$ cat src/rtl/store_buffer_pkg.sv
// Shared types and AXI constants for the store (SRAM -> DRAM) buffer.
package store_buffer_pkg;

  typedef enum logic [1:0] {
    ST_IDLE = 2'd0,
    ST_AW   = 2'd1,
    ST_DATA = 2'd2,
    ST_RESP = 2'd3
  } state_e;

  localparam logic [1:0] BURST_FIXED = 2'b00;
  localparam logic [1:0] BURST_INCR  = 2'b01;

  localparam logic [1:0] RESP_OKAY   = 2'b00;
  localparam logic [1:0] RESP_SLVERR = 2'b10;
  localparam logic [1:0] RESP_DECERR = 2'b11;

  // Largest legal AXI size for a 32-bit data path (4 bytes/beat).
  localparam logic [2:0] SIZE_MAX    = 3'd2;

endpackage

$ cat src/rtl/store_skid_fifo.sv
// Two-entry FIFO; entry 0 is always the head so the output is a plain register.
module store_skid_fifo #(
  parameter int unsigned DATA_W = 32
) (
  input  logic              clk_i,
  input  logic              rst_i,
  input  logic              push_i,
  input  logic [DATA_W-1:0] push_data_i,
  input  logic              pop_i,
  output logic [DATA_W-1:0] head_o,
  output logic              full_o,
  output logic              empty_o,
  output logic [1:0]        count_o
);

  logic [DATA_W-1:0] ent0_q;
  logic [DATA_W-1:0] ent1_q;
  logic [1:0]        count_q;
  logic              do_pop;
  logic              do_push;

  // Qualify requests: never pop when empty, never overwrite when full.
  always_comb begin
    do_pop  = pop_i && (count_q != 2'd0);
    do_push = push_i && ((count_q != 2'd2) || do_pop);
  end

  // Shift-register storage: pops move entry 1 down to the head.
  always_ff @(posedge clk_i) begin
    if (rst_i) begin
      ent0_q  <= '0;
      ent1_q  <= '0;
      count_q <= 2'd0;
    end else begin
      case ({do_push, do_pop})
        2'b10: begin
          if (count_q == 2'd0) ent0_q <= push_data_i;
          else                 ent1_q <= push_data_i;
          count_q <= count_q + 2'd1;
        end
        2'b01: begin
          ent0_q  <= ent1_q;
          count_q <= count_q - 2'd1;
        end
        2'b11: begin
          if (count_q == 2'd1) begin
            ent0_q <= push_data_i;
          end else begin
            ent0_q <= ent1_q;
            ent1_q <= push_data_i;
          end
        end
        default: ;
      endcase
    end
  end

  assign head_o  = ent0_q;
  assign full_o  = (count_q == 2'd2);
  assign empty_o = (count_q == 2'd0);
  assign count_o = count_q;

endmodule

$ cat src/rtl/store_buffer.sv
// Store buffer: streams a block of SRAM words to DRAM as one AXI INCR write
// burst, with a bounded whole-burst re-send on an error response.
module store_buffer
  import store_buffer_pkg::*;
#(
  parameter int unsigned DATA_W    = 32,
  parameter int unsigned DADDR_W   = 12,
  parameter int unsigned SADDR_W   = 8,
  parameter int unsigned ID_W      = 8,
  parameter int unsigned LEN_W     = 8,
  parameter int unsigned MAX_RETRY = 1
) (
  input  logic                clk,
  input  logic                rst_n,
  // controller command
  input  logic                ctrl_store_vld,
  output logic                ctrl_store_rdy,
  input  logic [ID_W-1:0]     ctrl_store_id,
  input  logic [DADDR_W-1:0]  ctrl_store_dram_addr,
  input  logic [LEN_W-1:0]    ctrl_store_len,
  input  logic [2:0]          ctrl_store_size,
  input  logic [SADDR_W-1:0]  ctrl_store_st_addr,
  input  logic [1:0]          ctrl_store_sram_type,
  output logic                store_done,
  output logic                store_err,
  // SRAM read port
  output logic                store_sram_vld,
  output logic [SADDR_W-1:0]  store_sram_addr,
  output logic [1:0]          store_sram_type,
  input  logic [DATA_W-1:0]   sram_store_dout,
  // AXI AW
  output logic [ID_W-1:0]     store_axi_awid,
  output logic [DADDR_W-1:0]  store_axi_awaddr,
  output logic [LEN_W-1:0]    store_axi_awlen,
  output logic [2:0]          store_axi_awsize,
  output logic [1:0]          store_axi_awburst,
  output logic                store_axi_awvld,
  input  logic                store_axi_awrdy,
  // AXI W
  output logic [DATA_W-1:0]   store_axi_wdata,
  output logic [DATA_W/8-1:0] store_axi_wstrb,
  output logic                store_axi_wlast,
  output logic                store_axi_wvld,
  input  logic                store_axi_wrdy,
  // AXI B
  input  logic [ID_W-1:0]     store_axi_bid,
  input  logic [1:0]          store_axi_bresp,
  input  logic                store_axi_bvld,
  output logic                store_axi_brdy
);

  localparam int unsigned CNT_W   = LEN_W + 1;
  localparam int unsigned RETRY_W = (MAX_RETRY < 1) ? 1 : $clog2(MAX_RETRY + 1);

  state_e               state_q;
  logic                 rdy_q;
  logic                 done_q;
  logic                 err_q;
  logic                 awvld_q;
  logic                 brdy_q;
  logic [ID_W-1:0]      awid_q;
  logic [DADDR_W-1:0]   awaddr_q;
  logic [LEN_W-1:0]     awlen_q;
  logic [2:0]           awsize_q;
  logic [1:0]           awburst_q;
  logic [SADDR_W-1:0]   st_addr_q;
  logic [1:0]           sram_type_q;
  logic                 sram_vld_q;
  logic [SADDR_W-1:0]   sram_addr_q;
  logic                 pend_q;
  logic [CNT_W-1:0]     rd_cnt_q;
  logic [CNT_W-1:0]     beat_cnt_q;
  logic [RETRY_W-1:0]   retry_cnt_q;

  logic                 aw_hs;
  logic                 w_hs;
  logic                 b_hs;
  logic                 wlast_c;
  logic                 rd_ok;
  logic                 occ_ok;
  logic                 rd_issue;
  logic [1:0]           count_d;
  logic [SADDR_W-1:0]   sram_addr_d;

  logic [DATA_W-1:0]    fifo_head;
  logic                 fifo_full;
  logic                 fifo_empty;
  logic [1:0]           fifo_count;

  store_skid_fifo #(
    .DATA_W (DATA_W)
  ) u_fifo (
    .clk_i       (clk),
    .rst_i       (rst_n),
    .push_i      (pend_q),
    .push_data_i (sram_store_dout),
    .pop_i       (w_hs),
    .head_o      (fifo_head),
    .full_o      (fifo_full),
    .empty_o     (fifo_empty),
    .count_o     (fifo_count)
  );

  // Handshakes and SRAM read pacing: a read is launched only if its data is
  // guaranteed a FIFO slot when it lands two cycles later.
  always_comb begin
    aw_hs       = awvld_q && store_axi_awrdy;
    w_hs        = !fifo_empty && store_axi_wrdy;
    b_hs        = brdy_q && store_axi_bvld;
    wlast_c     = (beat_cnt_q == CNT_W'(awlen_q));
    count_d     = fifo_count + 2'(pend_q) - 2'(w_hs);
    rd_ok       = (rd_cnt_q <= CNT_W'(awlen_q));
    occ_ok      = ((3'(count_d) + 3'(sram_vld_q)) < 3'd2) && !(fifo_full && !w_hs);
    rd_issue    = (((state_q == ST_AW) && aw_hs) || (state_q == ST_DATA)) && rd_ok && occ_ok;
    sram_addr_d = (rd_cnt_q == '0) ? st_addr_q : SADDR_W'(sram_addr_q + 1'b1);
  end

  // Control FSM with registered handshake/status outputs.
  always_ff @(posedge clk) begin
    if (rst_n) begin
      state_q     <= ST_IDLE;
      rdy_q       <= 1'b1;
      done_q      <= 1'b0;
      err_q       <= 1'b0;
      awvld_q     <= 1'b0;
      brdy_q      <= 1'b0;
      awid_q      <= '0;
      awaddr_q    <= '0;
      awlen_q     <= '0;
      awsize_q    <= '0;
      awburst_q   <= '0;
      st_addr_q   <= '0;
      sram_type_q <= '0;
      sram_vld_q  <= 1'b0;
      sram_addr_q <= '0;
      pend_q      <= 1'b0;
      rd_cnt_q    <= '0;
      beat_cnt_q  <= '0;
      retry_cnt_q <= '0;
    end else begin
      done_q     <= 1'b0;
      err_q      <= 1'b0;
      sram_vld_q <= rd_issue;
      pend_q     <= sram_vld_q;
      if (rd_issue) begin
        sram_addr_q <= sram_addr_d;
        rd_cnt_q    <= rd_cnt_q + CNT_W'(1);
      end

      case (state_q)
        ST_IDLE: begin
          if (ctrl_store_vld && rdy_q) begin
            awid_q      <= ctrl_store_id;
            awaddr_q    <= ctrl_store_dram_addr;
            awlen_q     <= ctrl_store_len;
            awsize_q    <= ctrl_store_size;
            awburst_q   <= BURST_INCR;
            st_addr_q   <= ctrl_store_st_addr;
            sram_type_q <= ctrl_store_sram_type;
            sram_addr_q <= ctrl_store_st_addr;
            retry_cnt_q <= '0;
            beat_cnt_q  <= '0;
            rd_cnt_q    <= '0;
            if (ctrl_store_size > SIZE_MAX) begin
              done_q <= 1'b1;
              err_q  <= 1'b1;
            end else begin
              rdy_q   <= 1'b0;
              awvld_q <= 1'b1;
              state_q <= ST_AW;
            end
          end
        end
        ST_AW: begin
          if (aw_hs) begin
            awvld_q <= 1'b0;
            state_q <= ST_DATA;
          end
        end
        ST_DATA: begin
          if (w_hs) begin
            beat_cnt_q <= beat_cnt_q + CNT_W'(1);
            if (wlast_c) begin
              brdy_q  <= 1'b1;
              state_q <= ST_RESP;
            end
          end
        end
        ST_RESP: begin
          // Responses tagged with a foreign ID are accepted and dropped.
          if (b_hs && (store_axi_bid == awid_q)) begin
            brdy_q <= 1'b0;
            if (store_axi_bresp == RESP_OKAY) begin
              done_q  <= 1'b1;
              rdy_q   <= 1'b1;
              state_q <= ST_IDLE;
            end else if (retry_cnt_q < RETRY_W'(MAX_RETRY)) begin
              retry_cnt_q <= retry_cnt_q + RETRY_W'(1);
              beat_cnt_q  <= '0;
              rd_cnt_q    <= '0;
              sram_addr_q <= st_addr_q;
              awvld_q     <= 1'b1;
              state_q     <= ST_AW;
            end else begin
              done_q  <= 1'b1;
              err_q   <= 1'b1;
              rdy_q   <= 1'b1;
              state_q <= ST_IDLE;
            end
          end
        end
        default: state_q <= ST_IDLE;
      endcase
    end
  end

  assign ctrl_store_rdy    = rdy_q;
  assign store_done        = done_q;
  assign store_err         = err_q;
  assign store_sram_vld    = sram_vld_q;
  assign store_sram_addr   = sram_addr_q;
  assign store_sram_type   = sram_type_q;
  assign store_axi_awid    = awid_q;
  assign store_axi_awaddr  = awaddr_q;
  assign store_axi_awlen   = awlen_q;
  assign store_axi_awsize  = awsize_q;
  assign store_axi_awburst = awburst_q;
  assign store_axi_awvld   = awvld_q;
  assign store_axi_wdata   = fifo_head;
  assign store_axi_wstrb   = '1;
  assign store_axi_wlast   = !fifo_empty && wlast_c;
  assign store_axi_wvld    = !fifo_empty;
  assign store_axi_brdy    = brdy_q;

endmodule

$ cat config.mk
export PLATFORM = ihp-sg13g2
export DESIGN_NAME = store_buffer
export DESIGN_NICKNAME = d
export VERILOG_FILES = /design/src/rtl/store_buffer_pkg.sv /design/src/rtl/store_skid_fifo.sv /design/src/rtl/store_buffer.sv
export SDC_FILE = /design/constraint.sdc
export NUM_CORES = 1
export LEC_CHECK = 0
export BUFFER_PORTS_ARGS = -buffer_cell sg13g2_buf_2
export CAP_MARGIN = 10
export CORE_MARGIN = 17
export CORE_UTILIZATION = 40
export CTS_CLUSTER_DIAMETER = 150
export DETAILED_ROUTE_END_ITERATION = 6
export HOLD_SLACK_MARGIN = 0.15
export MAX_ROUTING_LAYER = Metal4
export PLACE_DENSITY = 0.73
export REMOVE_ABC_BUFFERS = 1
export SLEW_MARGIN = 25
export SYNTH_ARGS = -nofsm -noshare
export SYNTH_HDL_FRONTEND = slang
export SYNTH_SLANG_ARGS = --single-unit
$ cat constraint.sdc
create_clock -name clk -period 1.9 [get_ports clk]
set_input_delay 0.095 -clock clk [delete_from_list [all_inputs] [get_ports clk]]
set_output_delay 0.095 -clock clk [all_outputs]
set_load 0.02 [all_outputs]
==> run metrics, run 1 <==
outcome finished with violations; violated checks max-fanout violations; GRT Total Usage 11.66%; Startpoint Class register; CTS root buf buf_8; Post-Layout Cell Count 1,347; clock skew 0.005283 ns; I/O Buffers 170; mapped cell area 13,590 µm²; number of library cell types mapped by synthesis 37; CP max stage cell dlygate4sd3_1; crit-path max FO 8; vias in the first global route 7,263; Final WS setup 0.2270 ns; die width 218.3 µm; DRT iter0 DRCs 324; # fillers 1,795; Multi-input gate area 5884 µm²; DIE AREA 47,650 µm²; CTS Buffer Depth 3; RSZ-0062 raised after global routing false; vias per inst 5.192; Mean Syn Cell Area 15.83 µm²; CTS tree built; Mapped Cells 858; CP top delay family buffers and inverters; XOR/XNOR share of the synthesized area 3.419%; post-CTS setup buffer count 0; first-pass GRT wire length 47.48 mm; max-fanout violation count 1; Tightest Pin Transition 0.3773 ns; mux cell area share after synthesis 4.541%; Setup WS pre-CTS 0.2707 ns; largest family of logic cells by synthesized area simple AND/OR/NAND/NOR gates; simple-gate area share of the yosys netlist 25.20%; Buf+Inv Stages, Crit Path 5; Initial Util 40.73%; Final Power 8.623 mW; n_taps 0; initial antenna violation count 0; CP peak stage delay 0.39 ns; CP Cell Sequence inv_2, nand2_1, nor2_2, buf_8, buf_2, buf_2, nand2_1, a21oi_1, dlygate4sd3_1; routed via count 6,994; routed len/inst 22.41 µm; fmax 597.7 MHz; # diodes 0; Placed Cells incl. Taps 1,191; worst hold slack 0.2152 ns; Clock transition at path regs 0.03 ns; H-Tree Depth 5; row cnt 48; Worst Setup End Kind register; Arrival @ worst endpoint 1.92 ns; Max-Slew Margin vs Limit 84.95%; worst setup path category register to register; P per Cell Area 445.9 nW/µm²; Slew Viols, Final 0; HPWL Detailed 22.04 mm; TritonCTS Sinks 144; Ports 176; drt pass-1 iters 5; final instance area 19,340 µm²; Final Critical Period 1.673 ns; Synth Register Bits 144; Worst VDD drop 8081 µV; Setup TNS 0 ns; flip-flop and latch area 7054 µm²; Area Overhead vs Synth 42.35%; final-report hold violation count 0; Hold Crit Class input pin to register; Num CTS Buffers 49; most frequent cells in the layout 182 x nand2_1, 176 x buf_2, 148 x tiehi, 144 x dfrbpq_1, 103 x a21oi_1; GPL Wtd Cong 0.6474; placed inst area 16,260 µm²; DRT Wirelength 30.19 mm; detailed-route DRC error count 0; Post-DRT Antenna Nets 0; yosys warns 1; commonest non-fill, non-tap cell in the layout nand2_1; Seq/Total Area, Yosys 51.92%; Layout Nets 1,422; worst path required time 2.15 ns; Core Footprint 33,360 µm²; period utilization 88.05%; height of the die 218.3 µm; largest net degree at the start of global routing 17; Util after Layout 57.98%; Final setup viols 0; P_leak 1006 nW; max-cap violations 0; share of layout cells above drive strength 1 17.45%; clock latency on the worst-skew pair 0.37 ns; Compound-Gate Fraction of Synth Area 10.12%; GR Overflow Total 0
==> registers in the layout, indices dropped and copies added, names as in the netlist, 2 cells and up <==
| signal | count |
|---|---|
| beat_cnt_q | 9 |
| rd_cnt_q | 9 |
| st_addr_q | 8 |
| state_q | 2 |
| store_axi_awaddr | 12 |
| store_axi_awid | 8 |
| store_axi_awlen | 8 |
| store_axi_awsize | 3 |
| store_sram_addr | 8 |
| store_sram_type | 2 |
| u_fifo.count_o | 2 |
| u_fifo.ent1_q | 32 |
| u_fifo.head_o | 32 |
==> worst reg2reg max path: stages, from the launching register on <==
cell and delay [ns]:
dfrbpq_1 0.20, inv_2 0.07, nand2_1 0.13, nor2_2 0.20
buf_8 0.14, buf_2 0.12, buf_2 0.15, nand2_1 0.07
a21oi_1 0.08, dlygate4sd3_1 0.39
==> metal layers <==
metal	share of wire, %	global-route usage (%)	wire length [µm]
Metal4	2.8	0.2489	847
Metal2	58	22.61	17600
Metal3	39	12.01	11740
Metal5	0	-	0
==> kinds of logic after synthesis <==
family | count (synthesis)
and+or+nand+nor | 421
AOI/OAI and AO/OA | 145
DFF | 144
buffers and inverters | 80
muxes | 34
xor gates and xnor gates | 32
other | 2
==> area by class of cell <==
class / count / share of cell area, %
inverter: 14 / 0.4034
clock buffer: 49 / 7.777
clock inverter: 16 / 0.4503
multi-input combinational: 632 / 30.42
sequential: 144 / 36.48
timing repair buffer: 343 / 18.88
tie: 149 / 5.592
==> final timing paths <==
check	startpoint	endpoint	slack (ns)	cells past startpoint
worst max-delay path	state_q[0]	store_axi_awaddr[11]	0.23	9
worst min-delay path	store_axi_bid[7]	store_done	0.22	6
worst max register to register	state_q[0]	store_axi_awaddr[11]	0.23	9
worst min register to register	u_fifo.ent1_q[2]	u_fifo.ent1_q[2]	0.29	2
==> where the power goes <==
group,switching (mW),internal [mW],total [mW]
sequential,0.0560,4.24,4.30
clock,1.10,2.52,3.62
combinational,0.368,0.334,0.702
==> cells in the mapped netlist <==
cell	instances	area share (%)
nand2_1	182	9.7
dfrbpq_1	144	52
a21oi_1	103	6.9
nor2_1	100	5.3
buf_1	50	2.7
nor3_1	45	3.0
mux2_1	34	4.5
o21ai_1	26	1.7
xnor2_1	24	2.6
nor2b_1	17	1.1
nand3_1	15	1.0
inv_1	13	0.52
nand2b_1	12	0.80
and2_1	10	0.67
buf_2	10	0.67
nand4_1	8	0.64
nor4_1	8	0.64
or2_1	8	0.53
xor2_1	8	0.85
a21o_1	5	0.47
a221oi_1	5	0.53
a22oi_1	5	0.40
buf_4	4	0.43
or3_1	4	0.37
and3_1	2	0.19
buf_8	2	0.35
nand3b_1	2	0.19
nor3_2	2	0.24
nor4_2	2	0.32
a21oi_2	1	0.11
and4_1	1	0.11
inv_2	1	0.053
nand2b_2	1	0.11
nor2_2	1	0.080
or4_1	1	0.11
tiehi	1	0.053
tielo	1	0.053
==> timing repair <==
item,4_1_cts,5_1_grt
gates resized for setup,0,1
hold buffers,91,0
setup endpoints to repair,0,8
endpoints found under the hold margin,123,0
(Power assumes the default switching activity.)
==> run 2, diff against run 1 <==
--- a/config.mk
+++ b/config.mk
@@ -13,7 +13,7 @@
 export DETAILED_ROUTE_END_ITERATION = 6
 export HOLD_SLACK_MARGIN = 0.15
 export MAX_ROUTING_LAYER = Metal4
-export PLACE_DENSITY = 0.73
+export PLACE_DENSITY_LB_ADDON = 0.12
 export REMOVE_ABC_BUFFERS = 1
 export SLEW_MARGIN = 25
 export SYNTH_ARGS = -nofsm -noshare
==> run 2 against run 1 <==
Compared with the run above: the flow still finishes with violations (max-fanout violations); clock skew decreased by 0.0010 ns; utilization fell by 0.59 points; via count shrank 1.7%; critical path depth fell by 3; die area did not move; clock power about the same; count of clock-buffer cells in the layout is the same; hold slack got worse by 0.047 ns; sequential share of layout area is 0.38 points higher; maximum frequency grew 2.1%; critical path type is now register to output port; highest routed layer unchanged.
==> run metrics, run 2 (synthesis results as in run 1) <==
Final Power 8.612 mW (-0.14%); Ports 176 (unchanged); outcome finished with violations; r2r setup slk 0.26 ns (+0.03 ns); max-fanout violation count 1 (unchanged); period utilization 86.26% (-1.8 points); crit-path max FO 7 (-1); GPL Wtd Cong 0.6808 (+5.2%); H-Tree Depth 5 (unchanged); GR Overflow Total 0 (unchanged); DRT iter0 DRCs 270 (-17%); n_taps 0 (unchanged); share of layout cells above drive strength 1 17.29% (-0.16 points); row cnt 48 (unchanged); DIE AREA 47,650 µm² (unchanged); height of the die 218.3 µm (unchanged); CP Cell Sequence xnor2_1, nand4_1, nor3_1, nand4_1, nor2_1, buf_2; Initial Util 40.73% (unchanged); CP top delay family simple AND/OR/NAND/NOR gates; vias in the first global route 7,255 (-0.11%); detailed-route DRC error count 0 (unchanged); worst setup path category register to output port; Final Critical Period 1.639 ns (-0.03418 ns); die width 218.3 µm (unchanged); routed len/inst 22.35 µm (-0.29%); CTS Buffer Depth 3 (unchanged); final-report hold violation count 0 (unchanged); drt pass-1 iters 4 (-1); GRT Total Usage 11.55% (-0.11 points); fmax 610.2 MHz (+2.1%); Post-DRT Antenna Nets 0 (unchanged); Arrival @ worst endpoint 1.54 ns (-0.38 ns); first-pass GRT wire length 46.99 mm (-1.0%); worst path required time 1.80 ns (-0.35 ns); violated checks max-fanout violations; Worst VDD drop 18,890 µV (+130%); DRT Wirelength 29.86 mm (-1.1%); max-cap violations 0 (unchanged); routed via count 6,876 (-1.7%); P_leak 1008 nW (+0.13%); final instance area 19,140 µm² (-1.0%); vias per inst 5.147 (-0.88%); initial antenna violation count 0 (unchanged); CP max stage cell nand4_1; P per Cell Area 449.9 nW/µm² (+0.89%); Worst Setup End Kind output port; Hold Crit Class input pin to register; placed inst area 16,260 µm² (about the same); Slew Viols, Final 0 (unchanged); Core Footprint 33,360 µm² (unchanged); Area Overhead vs Synth 40.89%; Clock transition at path regs 0.02 ns (about the same); CTS root buf buf_8; largest net degree at the start of global routing 17 (unchanged); RSZ-0062 raised after global routing false; # diodes 0 (unchanged); clock latency on the worst-skew pair 0.37 ns (about the same); I/O Buffers 170 (unchanged); CP peak stage delay 0.30 ns (-0.09 ns); Layout Nets 1,411 (-0.77%); CTS resizes 0 (unchanged); most frequent cells in the layout 182 x nand2_1, 173 x buf_2, 148 x tiehi, 144 x dfrbpq_1, 103 x a21oi_1; HPWL Detailed 22.47 mm (+1.9%); CTS tree built; Final setup viols 0 (unchanged); Tightest Pin Transition 0.4238 ns (+0.04651 ns); clock skew 0.004237 ns (-0.001046 ns); Crit path top cell by count nand4_1; Startpoint Class register; Buf+Inv Stages, Crit Path 1 (-4); TritonCTS Sinks 144 (unchanged); Num CTS Buffers 49 (unchanged); Max-Slew Margin vs Limit 83.10% (-1.9 points); commonest non-fill, non-tap cell in the layout nand2_1
## run 2: cell types whose count changed in the layout (fill, tap and decap cells not counted), sizes merged
cell / change
dlygate4sd3: -12
buf: +1
## run 2: metal layers
layer | global-route usage [%] | wire (µm)
Metal2 | 20.53 | 16240
Metal3 | 13.55 | 13160
Metal5 | - | 0
Metal4 | 0 | 454
## run 2: final cells by class
cell class | instances | area (µm²)
multi-input cells | 632 | 5880
tie cells | 149 | 1081
clock inverters | 16 | 87.09
repair buffers | 332 | 3456
fillers | 1832 | 14210
inverters | 14 | 78.02
flip-flops and latches | 144 | 7054
clock buffers | 49 | 1504
## run 2: path summary, 6_finish.rpt
| kind | from | endpoint | depth (start not counted) |
|---|---|---|---|
| min | store_axi_bid[4] | retry_cnt_q | 6 |
| max | beat_cnt_q[0] | store_axi_wlast | 6 |
| min reg2reg | store_axi_awburst[0] | store_axi_awburst[0] | 2 |
| max reg2reg | store_axi_awlen[6] | rd_cnt_q[3] | 8 |
## run 2: worst register-to-register path: stages, from the launching register on
cell	delay [ns]
dfrbpq_1	0.22
nor2b_1	0.16
nor4_1	0.08
a221oi_1	0.15
nand4_1	0.31
buf_1	0.21
nor4_1	0.21
xnor2_1	0.13
nor2_1	0.04
## run 2: stage by stage
stage / hold slack [ns] / worst slack [ns] / util (%) / TNS [ns] / cells
4_1_cts: 0.1581 / 0.2320 / 57.39 / 0 / 1336
3_5_place_dp: 0.2683 / 0.2566 / 48.75 / 0 / 1192
3_3_place_gp: 0.2660 / 0.2800 / 48.75 / 0 / 1192
2_1_floorplan: 0.1477 / -0.1719 / - / -7.068 / 939
6_report: 0.1685 / 0.2611 / 57.39 / 0 / 1336
5_1_grt: 0.2199 / 0.08121 / 57.39 / 0 / 1336
## run 2: where the power goes
group          switching (mW)  internal, mW
clock network            1.12          2.52
logic                   0.360         0.312
registers              0.0545          4.24
total                    1.54          7.07
## run 2: what timing repair did
action,in CTS,in global routing
endpoints found under the setup margin,0,0
setup buffers,0,0
hold endpoints to repair,123,0
hold buffers,79,0
